### config.mk
export PLATFORM = ihp-sg13g2
export DESIGN_NAME = ram_av_bridge
export DESIGN_NICKNAME = d
export VERILOG_FILES = /design/src/rtl/ram_av_bridge.sv
export SDC_FILE = /design/constraint.sdc
export NUM_CORES = 1
export LEC_CHECK = 0
export ABC_AREA = 1
export BUFFER_PORTS_ARGS = -buffer_cell sg13g2_buf_1
export CORE_AREA = 24 24 142 157
export CTS_CLUSTER_SIZE = 7
export DETAILED_ROUTE_END_ITERATION = 7
export DIE_AREA = 0 0 166 181
export PLACE_DENSITY = 0.57
export SYNTH_ARGS = -nofsm -noshare
export SYNTH_HDL_FRONTEND = slang
export SYNTH_SLANG_ARGS = --single-unit
### constraint.sdc
create_clock -name clk -period 3.35 [get_ports clk]
set_clock_uncertainty 0.15 [all_clocks]
set_input_delay 0.5025 -clock clk [delete_from_list [all_inputs] [get_ports clk]]
set_output_delay 0.5025 -clock clk [all_outputs]
set_load 0.05 [all_outputs]
### src/rtl/ram_av_bridge.sv
// ram_av_bridge
// Avalon-MM slave front end for the byte-banked on-chip RAM. Single and burst
// reads/writes become one RAM word access per cycle. Writes have zero wait
// states. Reads stall the master for one cycle per beat and return registered
// data with avs_readdatavalid.
//
// Ports
//   clk, rst            clock, synchronous active-high reset
//   avs_address         byte address; word = avs_address[a_width+1:2]
//   avs_read/avs_write  command strobes (read wins when both are high in IDLE)
//   avs_byteenable      byte lanes of a write beat
//   avs_writedata       write beat data
//   avs_burstcount      beats per burst, 0 behaves as 1
//   avs_waitrequest     stall (high while a read burst runs and during reset)
//   avs_readdata        registered read data, holds when not valid
//   avs_readdatavalid   avs_readdata carries a beat this cycle
//   ram_addr/ram_we/ram_wd  RAM address, byte write enables, write data
//   ram_rd              RAM read data, combinational from ram_addr
//
// state | meaning
// IDLE  | accepting commands; first write beat goes straight to the RAM
// WRITE | remaining beats of a write burst, addresses from addr_q
// READ  | one RAM read per cycle from addr_q, waitrequest held high
module ram_av_bridge #(
  parameter int a_width  = 7,
  parameter int bc_width = 4
) (
  input  logic                clk,
  input  logic                rst,
  input  logic [a_width+1:0]  avs_address,
  input  logic                avs_read,
  input  logic                avs_write,
  input  logic [3:0]          avs_byteenable,
  input  logic [31:0]         avs_writedata,
  input  logic [bc_width-1:0] avs_burstcount,
  output logic                avs_waitrequest,
  output logic [31:0]         avs_readdata,
  output logic                avs_readdatavalid,
  output logic [a_width-1:0]  ram_addr,
  output logic [3:0]          ram_we,
  output logic [31:0]         ram_wd,
  input  logic [31:0]         ram_rd
);

  typedef enum logic [1:0] {
    IDLE  = 2'd0,
    WRITE = 2'd1,
    READ  = 2'd2
  } state_t;

  localparam logic [a_width-1:0]  addr_one = {{(a_width-1){1'b0}}, 1'b1};
  localparam logic [bc_width-1:0] cnt_one  = {{(bc_width-1){1'b0}}, 1'b1};

  state_t              state_q, state_d;
  logic [a_width-1:0]  addr_q, addr_d;
  logic [bc_width-1:0] cnt_q, cnt_d;
  logic [31:0]         rdata_q, rdata_d;
  logic                rvalid_q, rvalid_d;

  logic [a_width-1:0]  word;
  logic [bc_width-1:0] bc_eff;

  assign word   = avs_address[a_width+1:2];
  assign bc_eff = (avs_burstcount == '0) ? cnt_one : avs_burstcount;

  always_ff @(posedge clk) begin
    if (rst) begin
      state_q  <= IDLE;
      addr_q   <= '0;
      cnt_q    <= '0;
      rdata_q  <= '0;
      rvalid_q <= 1'b0;
    end else begin
      state_q  <= state_d;
      addr_q   <= addr_d;
      cnt_q    <= cnt_d;
      rdata_q  <= rdata_d;
      rvalid_q <= rvalid_d;
    end
  end

  always_comb begin
    state_d         = state_q;
    addr_d          = addr_q;
    cnt_d           = cnt_q;
    rdata_d         = rdata_q;
    rvalid_d        = 1'b0;
    avs_waitrequest = 1'b0;
    ram_addr        = word;
    ram_we          = 4'b0000;
    ram_wd          = avs_writedata;

    case (state_q)
      IDLE: begin
        if (avs_read) begin
          // read has priority; a simultaneous write is dropped
          addr_d  = word;
          cnt_d   = bc_eff;
          state_d = READ;
        end else if (avs_write) begin
          ram_we = avs_byteenable;
          if (bc_eff > cnt_one) begin
            addr_d  = word + addr_one;
            cnt_d   = bc_eff - cnt_one;
            state_d = WRITE;
          end
        end
      end

      WRITE: begin
        ram_addr = addr_q;
        if (avs_write) begin
          ram_we = avs_byteenable;
          addr_d = addr_q + addr_one;
          cnt_d  = cnt_q - cnt_one;
          if (cnt_q == cnt_one) state_d = IDLE;
        end
      end

      READ: begin
        avs_waitrequest = 1'b1;
        ram_addr        = addr_q;
        rdata_d         = ram_rd;
        rvalid_d        = 1'b1;
        addr_d          = addr_q + addr_one;
        cnt_d           = cnt_q - cnt_one;
        if (cnt_q == cnt_one) state_d = IDLE;
      end

      default: state_d = IDLE;
    endcase

    // reset stalls the master and blocks RAM writes even before the edge
    if (rst) begin
      avs_waitrequest = 1'b1;
      ram_we          = 4'b0000;
    end
  end

  assign avs_readdata      = rdata_q;
  assign avs_readdatavalid = rvalid_q;

endmodule

==> flow_results.xml, run 1 <==
<?xml version="1.0" encoding="UTF-8"?>
<metrics>
  <group name="sta">
    <metric name="layout_min_cycle_time" unit="ns">2.124</metric>
    <metric name="finalCritPeriodShare" unit="%">63.40</metric>
    <metric name="slew_viol_final" unit="">0</metric>
    <metric name="slew_margin_rel" unit="%">89.28</metric>
    <metric name="fanout_violations" unit="">0</metric>
    <metric name="finalHoldViolCount" unit="">0</metric>
    <metric name="finalSetupTns" unit="ns">0</metric>
    <metric name="grt_setup_unrepaired" unit="">no</metric>
    <metric name="setup_violations" unit="">0</metric>
    <metric name="clock.fmax" unit="GHz">0.4708</metric>
    <metric name="fin_worst_hold_slack" unit="ns">0.1492</metric>
    <metric name="tightest_slew" unit="ns">0.2688</metric>
  </group>
  <group name="yosys">
    <metric name="synth_ff_type" unit="">sg13g2_dfrbpq_1</metric>
    <metric name="yosysTopAreaCell" unit="">sg13g2_dfrbpq_1</metric>
    <metric name="postSynthCellCount" unit="">328</metric>
    <metric name="yosysTopAreaCellShare" unit="%">50.06</metric>
    <metric name="seq_area_frac_synth" unit="%">50.06</metric>
    <metric name="synthDistinctLibCells" unit="">27</metric>
    <metric name="synth-warning-count" unit="">1</metric>
    <metric name="avgSynthCellArea" unit="um2">13.72</metric>
    <metric name="top_cells_by_area_in_the_synthesized_netlist" unit="">sg13g2_dfrbpq_1, sg13g2_o21ai_1, sg13g2_nand2_1, sg13g2_inv_1, sg13g2_buf_1</metric>
    <metric name="synth-seq-cells" unit="">46</metric>
    <metric name="synth.cell_area" unit="mm2">0.004502</metric>
  </group>
  <group name="finish">
    <metric name="num_antenna_cells" unit="">0</metric>
    <metric name="final_layout_size_suffix_gt1_share" unit="%">3.311</metric>
    <metric name="fin_area" unit="mm2">0.005438</metric>
    <metric name="net_count_final" unit="">538</metric>
    <metric name="synthToLayoutAreaGrowth" unit="%">20.80</metric>
  </group>
  <group name="critical_path">
    <metric name="cpPeakStageDelay" unit="ns">0.23</metric>
    <metric name="worst-path-buf-inv" unit="">4</metric>
    <metric name="worst_setup_path_start_kind" unit="">flip-flop</metric>
    <metric name="crit_family" unit="">buffers and inverters</metric>
    <metric name="cp_cell_sequence" unit="">inv_1 -&gt; nor2_1 -&gt; nor2_1 -&gt; buf_1 -&gt; buf_1 -&gt; nand2_1 -&gt; o21ai_1 -&gt; buf_1</metric>
    <metric name="worst_setup_path_end_kind" unit="">primary output</metric>
    <metric name="timing.setup.critical_path_class" unit="">reg -&gt; out</metric>
    <metric name="worst_path_max_delay_cell" unit="">sg13g2_buf_1</metric>
    <metric name="worstPathMaxFanout" unit="">8</metric>
    <metric name="worst_path_most_repeated_cell" unit="">sg13g2_buf_1</metric>
    <metric name="critical_path_arrival" unit="ns">1.47</metric>
    <metric name="required_time_of_the_critical_path" unit="ns">2.70</metric>
  </group>
  <group name="drt">
    <metric name="wl" unit="um">10100</metric>
    <metric name="wl_per_cell" unit="um">22.30</metric>
    <metric name="vias" unit="">2257</metric>
    <metric name="metal4_wirelength" unit="um">126</metric>
    <metric name="initialDrtViolationCount" unit="">83</metric>
    <metric name="wl_metal3" unit="um">5190</metric>
    <metric name="avgViaCountPerCell" unit="">4.982</metric>
    <metric name="detail-route-antenna-nets" unit="">0</metric>
    <metric name="first_pass_iters" unit="">4</metric>
    <metric name="post-route-drc-count" unit="">0</metric>
    <metric name="route.layer.metal2.wl" unit="um">4785</metric>
  </group>
  <group name="pwr">
    <metric name="static-leakage-power" unit="nW">612.2</metric>
    <metric name="clockPowerShare" unit="%">14.0</metric>
    <metric name="power.sequential.fraction" unit="%">56.2</metric>
    <metric name="vdd_ir_drop_max" unit="mV">2.795</metric>
    <metric name="internal_power" unit="mW">1.107</metric>
    <metric name="power_per_cell_area" unit="mW/mm2">299.0</metric>
    <metric name="total_power" unit="mW">1.626</metric>
    <metric name="power_frac_comb" unit="%">29.9</metric>
    <metric name="sw_frac_of_total" unit="%">31.87</metric>
    <metric name="power_switching" unit="mW">0.5181</metric>
  </group>
  <group name="clock_tree">
    <metric name="cts_buffers" unit="">9</metric>
    <metric name="clk_latency" unit="ns">0.23</metric>
    <metric name="ctsHoldBuffers" unit="">0</metric>
    <metric name="clock_tree.htree_level_count" unit="">3</metric>
    <metric name="cts.clk_slew.worst_paths" unit="ns">0.05</metric>
    <metric name="clock_sinks" unit="">46</metric>
    <metric name="cts_resized" unit="">0</metric>
    <metric name="tritoncts" unit="">built</metric>
    <metric name="clock_path_buffers" unit="">2</metric>
    <metric name="cts-root-buf" unit="">sg13g2_buf_4</metric>
    <metric name="cts_post_setup_buffers_inserted" unit="">0</metric>
  </group>
  <group name="grt">
    <metric name="groute.layer.metal3.usage" unit="%">8.515</metric>
    <metric name="vias_in_the_first_global_route" unit="">2367</metric>
    <metric name="metal4_usage" unit="%">0.1614</metric>
    <metric name="grt_most_used_layer" unit="">Metal2</metric>
    <metric name="metal2_track_utilization_from_global_routing" unit="%">9.991</metric>
    <metric name="maximum_number_of_pins_on_one_net_before_global_route_repair" unit="">9</metric>
    <metric name="grt_pass1_wl" unit="um">15780</metric>
    <metric name="grt_use_total" unit="%">4.634</metric>
    <metric name="number_of_antenna_violations_at_the_first_check_in_global_routing" unit="">0</metric>
    <metric name="grt_overflow" unit="">0</metric>
  </group>
  <group name="die">
    <metric name="chipWidth" unit="um">166</metric>
    <metric name="effective_utilization_at_floorplan" unit="%">29.78</metric>
    <metric name="floorplan.tapcells" unit="">0</metric>
    <metric name="fp.dieArea" unit="mm2">0.03005</metric>
    <metric name="number_of_primary_i_o_pins" unit="">162</metric>
    <metric name="die_height" unit="um">181</metric>
    <metric name="fp-row-count" unit="">34</metric>
    <metric name="core" unit="mm2">0.01511</metric>
  </group>
  <group name="placed_design">
    <metric name="placedInstanceArea" unit="mm2">0.005296</metric>
    <metric name="gpl.final_weighted_congestion" unit="">0.5429</metric>
    <metric name="placement.io_buffers" unit="">95</metric>
    <metric name="post-dp-hpwl" unit="um">8415</metric>
  </group>
  <group name="min_path">
    <metric name="worstHoldPathType" unit="">reg -&gt; reg</metric>
  </group>
  <group name="run">
    <metric name="maxCapViolations" unit="">0</metric>
  </group>
  <group name="run_status">
    <metric name="run_status" unit="">complete, no violations</metric>
  </group>
</metrics>
-- power groups by stage --
stage / sequential [mW] / clock [mW] / combinational (mW)
final: 0.913 / 0.227 / 0.486
after global routing: 0.919 / 0.261 / 0.541
after CTS: 0.914 / 0.241 / 0.490
after detailed placement: 0.924 / 0 / 0.486
after global placement: 0.922 / 0 / 0.481
after floorplan: 0.990 / 0 / 0.342
-- per-layer routing --
metal	share of wire, %	vias to the layer above
Metal1	-	1244
Metal2	47	973
Metal3	51	40
Metal4	1.2	0
Metal5	0	-
-- area by class of cell --
type | count | area (um2)
clock buffers | 9 | 130.6
clock inverters | 2 | 10.89
fillers | 1031 | 9676
inverters | 56 | 312.1
multi-input cells | 183 | 1591
flip-flops and latches | 46 | 2253
tie cells | 46 | 333.8
repair buffers | 111 | 805.6
-- synthesized netlist by cell type (3+ instances only) --
cell	count
sg13g2_nor2_1	15
sg13g2_a21oi_1	26
sg13g2_nand2b_1	3
sg13g2_inv_1	54
sg13g2_nand3_1	7
sg13g2_o21ai_1	55
sg13g2_dfrbpq_1	46
sg13g2_nor2b_1	4
sg13g2_nor3_1	7
sg13g2_nand2_1	53
sg13g2_buf_1	38
-- state kept, by name (all words and copies together), names as in the netlist --
signal             cells
addr_q                 7
cnt_q                  4
avs_readdata          32
avs_readdatavalid      1
state_q                2
-- kinds of logic (layout without fill, tap and decap cells) --
logic type             count (synthesis)  after routing  synth area share [%]
buffers and inverters                 98            178                 14.43
XOR/XNOR                               3              3                0.9674
AND/OR/NAND/NOR                       96             96                 17.09
flip-flops                            46             46                 50.06
other                                  1             46                0.1612
AO/OA/AOI/OAI                         83             83                 16.89
multiplexers                           1              1                0.4031
-- worst register-to-register path, stage by stage, from the launching register on --
cell             delay (ns)
sg13g2_dfrbpq_1        0.21
sg13g2_inv_1           0.07
sg13g2_nor2_1          0.05
sg13g2_nor2_1          0.15
sg13g2_buf_1           0.20
sg13g2_inv_2           0.07
sg13g2_buf_1           0.15
sg13g2_buf_1           0.15
sg13g2_a21oi_1         0.12
sg13g2_nand2b_1        0.10
sg13g2_a21oi_1         0.06
-- through the flow --
| step | std cells | utilization (%) | setup slack [ns] |
|---|---|---|---|
| final | 453 | 35.98 | 1.226 |
| after global routing | 453 | 35.98 | 1.075 |
| after CTS | 453 | 35.98 | 1.204 |
| after global placement | 442 | 35.04 | 1.380 |
| after detailed placement | 442 | 35.04 | 1.373 |
| after floorplan | 373 | - | 1.442 |
-- layout by cell type, fill, tap and decap left out --
cell,n
sg13g2_dfrbpq_1,46
sg13g2_nand2_1,53
sg13g2_inv_4,1
sg13g2_xor2_1,1
sg13g2_nor3_2,1
sg13g2_inv_1,56
sg13g2_nand3_1,7
sg13g2_nor3_1,7
sg13g2_inv_2,1
sg13g2_a21oi_1,26
sg13g2_mux2_1,1
sg13g2_a22oi_1,1
sg13g2_nand2_2,1
sg13g2_tiehi,46
sg13g2_nor2_1,15
sg13g2_nor2_2,1
sg13g2_o21ai_1,55
sg13g2_nand3b_1,2
sg13g2_xnor2_1,2
sg13g2_nor2b_1,4
sg13g2_a21oi_2,1
sg13g2_nand4_1,2
sg13g2_buf_4,9
sg13g2_buf_1,111
sg13g2_nand2b_1,3
-- final timing paths --
path                                 startpoint               to  slack, ns  cells past startpoint
worst max-delay path                 state_q[1]      ram_addr[0]       1.23                      8
worst min-delay path            avs_readdata[3]  avs_readdata[3]       0.15                      2
worst min register to register  avs_readdata[3]  avs_readdata[3]       0.15                      2
worst max register to register       state_q[1]         cnt_q[1]       1.75                     10
(Power assumes the default switching activity.)
==> run 2, diff against run 1 <==
clock period = 2 ns   (was 3.35 ns; I/O delays follow)
==> run 2 against run 1 <==
Compared with the run above:
- critical path depth fell by 1
- global-route usage fell by 0.061 points
- wire length fell by 0.13%
- hold slack got worse by 0.077 ns
- power rose by 67%
- first-iteration DRC count fell by 27%
- cell count rose by 0.22%
- sequential share of layout area fell by 0.083 points
- register-to-register slack got worse by 1.2 ns
- clock power rose by 67%
- critical endpoint is now ram_addr[6]
- largest cell class unchanged
==> flow_results.xml, run 2 (synthesized netlist as in run 1, its figures left out) <==
<?xml version="1.0" encoding="UTF-8"?>
<metrics>
  <group name="run_status">
    <metric name="run_status" unit="">complete, no violations</metric>
  </group>
  <group name="sta">
    <metric name="slew_margin_rel" unit="%">90.47</metric>
    <metric name="finalSetupTns" unit="ns">0</metric>
    <metric name="clock.fmax" unit="GHz">0.5499</metric>
    <metric name="fanout_violations" unit="">0</metric>
    <metric name="finalCritPeriodShare" unit="%">90.93</metric>
    <metric name="finalHoldViolCount" unit="">0</metric>
    <metric name="slew_viol_final" unit="">0</metric>
    <metric name="layout_min_cycle_time" unit="ns">1.819</metric>
    <metric name="tightest_slew" unit="ns">0.2391</metric>
    <metric name="setup_violations" unit="">0</metric>
    <metric name="post-route-worst-setup-slack" unit="ns">0.1814</metric>
    <metric name="grt_setup_unrepaired" unit="">no</metric>
  </group>
  <group name="finish">
    <metric name="num_antenna_cells" unit="">0</metric>
    <metric name="layout_commonest_cell" unit="">sg13g2_buf_1</metric>
    <metric name="fin_area" unit="mm2">0.005449</metric>
    <metric name="final_layout_size_suffix_gt1_share" unit="%">3.744</metric>
    <metric name="net_count_final" unit="">539</metric>
    <metric name="largest_reg_flops" unit="">32</metric>
    <metric name="layout_common_cells" unit="">sg13g2_buf_1, sg13g2_inv_1, sg13g2_o21ai_1</metric>
    <metric name="synthToLayoutAreaGrowth" unit="%">21.04</metric>
  </group>
  <group name="grt">
    <metric name="number_of_antenna_violations_at_the_first_check_in_global_routing" unit="">0</metric>
    <metric name="maximum_number_of_pins_on_one_net_before_global_route_repair" unit="">9</metric>
    <metric name="grt_pass1_wl" unit="um">15510</metric>
    <metric name="grt_overflow" unit="">0</metric>
    <metric name="vias_in_the_first_global_route" unit="">2377</metric>
    <metric name="grt_use_total" unit="%">4.573</metric>
  </group>
  <group name="die">
    <metric name="number_of_primary_i_o_pins" unit="">162</metric>
    <metric name="fp.dieArea" unit="mm2">0.03005</metric>
    <metric name="effective_utilization_at_floorplan" unit="%">29.78</metric>
    <metric name="fp-row-count" unit="">34</metric>
    <metric name="die_height" unit="um">181</metric>
    <metric name="floorplan.tapcells" unit="">0</metric>
    <metric name="core" unit="mm2">0.01511</metric>
    <metric name="chipWidth" unit="um">166</metric>
  </group>
  <group name="drt">
    <metric name="vias" unit="">2252</metric>
    <metric name="first_pass_iters" unit="">4</metric>
    <metric name="wl_per_cell" unit="um">22.22</metric>
    <metric name="avgViaCountPerCell" unit="">4.960</metric>
    <metric name="initialDrtViolationCount" unit="">61</metric>
    <metric name="wl" unit="um">10090</metric>
    <metric name="detail-route-antenna-nets" unit="">0</metric>
    <metric name="post-route-drc-count" unit="">0</metric>
  </group>
  <group name="placed_design">
    <metric name="gpl.final_weighted_congestion" unit="">0.5396</metric>
    <metric name="dpl_worst_slack" unit="ns">0.4137</metric>
    <metric name="placedInstanceArea" unit="mm2">0.005307</metric>
    <metric name="post-dp-hpwl" unit="um">8470</metric>
    <metric name="placement.io_buffers" unit="">95</metric>
  </group>
  <group name="clock_tree">
    <metric name="cts_buffers" unit="">9</metric>
    <metric name="clk_latency" unit="ns">0.24</metric>
    <metric name="cts_post_setup_buffers_inserted" unit="">0</metric>
    <metric name="clock_path_buffers" unit="">2</metric>
    <metric name="tritoncts" unit="">built</metric>
    <metric name="clock_tree.htree_level_count" unit="">3</metric>
    <metric name="ctsHoldBuffers" unit="">0</metric>
    <metric name="cts-root-buf" unit="">sg13g2_buf_4</metric>
    <metric name="cts_resized" unit="">0</metric>
    <metric name="clock_sinks" unit="">46</metric>
    <metric name="cts.clk_slew.worst_paths" unit="ns">0.05</metric>
  </group>
  <group name="critical_path">
    <metric name="crit_family" unit="">buffers and inverters</metric>
    <metric name="timing.setup.critical_path_class" unit="">reg -&gt; out</metric>
    <metric name="timing.rr.end" unit="">addr_q[3]</metric>
    <metric name="required_time_of_the_critical_path" unit="ns">1.55</metric>
    <metric name="cp_cell_sequence" unit="">inv_1 -&gt; nor2_1 -&gt; nor2_1 -&gt; buf_1 -&gt; nor2_1 -&gt; a21oi_1 -&gt; buf_1</metric>
    <metric name="worstPathMaxFanout" unit="">7</metric>
    <metric name="critical_path_arrival" unit="ns">1.37</metric>
    <metric name="worst-path-buf-inv" unit="">3</metric>
    <metric name="worst_path_max_delay_cell" unit="">sg13g2_buf_1</metric>
    <metric name="timing.reg2reg.worst_path_depth" unit="">9</metric>
    <metric name="worst_setup_path_end_kind" unit="">primary output</metric>
    <metric name="cpPeakStageDelay" unit="ns">0.23</metric>
    <metric name="worstReg2RegStart" unit="">state_q[1]</metric>
    <metric name="r2r_slack" unit="ns">0.52</metric>
    <metric name="worst_setup_path_start_kind" unit="">flip-flop</metric>
    <metric name="path_depth" unit="">7</metric>
    <metric name="worst_path_most_repeated_cell" unit="">sg13g2_nor2_1</metric>
  </group>
  <group name="pwr">
    <metric name="power_per_cell_area" unit="mW/mm2">498.6</metric>
    <metric name="vdd_ir_drop_max" unit="mV">4.321</metric>
    <metric name="static-leakage-power" unit="nW">611.7</metric>
  </group>
  <group name="min_path">
    <metric name="min-delay-start" unit="">ram_rd[0]</metric>
    <metric name="worstHoldPathType" unit="">in -&gt; reg</metric>
    <metric name="worstHoldPathCells" unit="">3</metric>
    <metric name="hold-path-endpoint" unit="">avs_readdata[0]</metric>
  </group>
  <group name="run">
    <metric name="maxCapViolations" unit="">0</metric>
  </group>
</metrics>
[run 2: worst max path at each step]
stage,startpoint,end,slack (ns)
after detailed placement,avs_read,ram_we[0],0.41
final,state_q[1],ram_addr[6],0.18
after global placement,avs_read,ram_we[0],0.43
after floorplan,rst,ram_we[0],0.50
after CTS,state_q[1],ram_addr[6],0.16
after global routing,state_q[1],ram_addr[6],0.009
[run 2: tightest hold or removal path: cells and delay by family]
family | cells | cell delay (ns)
compound gates | 1 | 0.04
buf+inv | 1 | 0.05
simple gates | 1 | 0.03
[run 2: layout make-up]
cell class                 count  area, um2
fill                        1033       9665
multi-input combinational    183       1591
clock buffer                   9      130.6
timing repair buffer         112      816.5
tie                           46      333.8
sequential                    46       2253
clock inverter                 2      10.89
inverter                      56      312.1
[run 2: layer usage]
layer / vias up / wire (um) / track usage [%]
Metal1: 1249 / - / -
Metal2: 981 / 4927 / 10.08
Metal3: 22 / 5125 / 8.276
Metal4: 0 / 37 / 0.1027
Metal5: - / 0 / 0
[run 2: power breakdown]
part | internal, mW | switching [mW] | total [mW]
combinational | 0.222 | 0.589 | 0.810
clock | 0.169 | 0.209 | 0.378
sequential | 1.47 | 0.0625 | 1.53
total | 1.86 | 0.860 | 2.72
[run 2: stage by stage]
| stage | power, mW | utilization, % | hold slack, ns | std cells |
|---|---|---|---|---|
| floorplan | 2.232 | - | 0.1359 | 373 |
| global placement | 2.352 | 35.11 | 0.1350 | 443 |
| detailed placement | 2.364 | 35.11 | 0.1378 | 443 |
| CTS | 2.753 | 36.05 | 0.05883 | 454 |
| global route | 2.884 | 36.05 | 0.05356 | 454 |
| finish | 2.717 | 36.05 | 0.07218 | 454 |
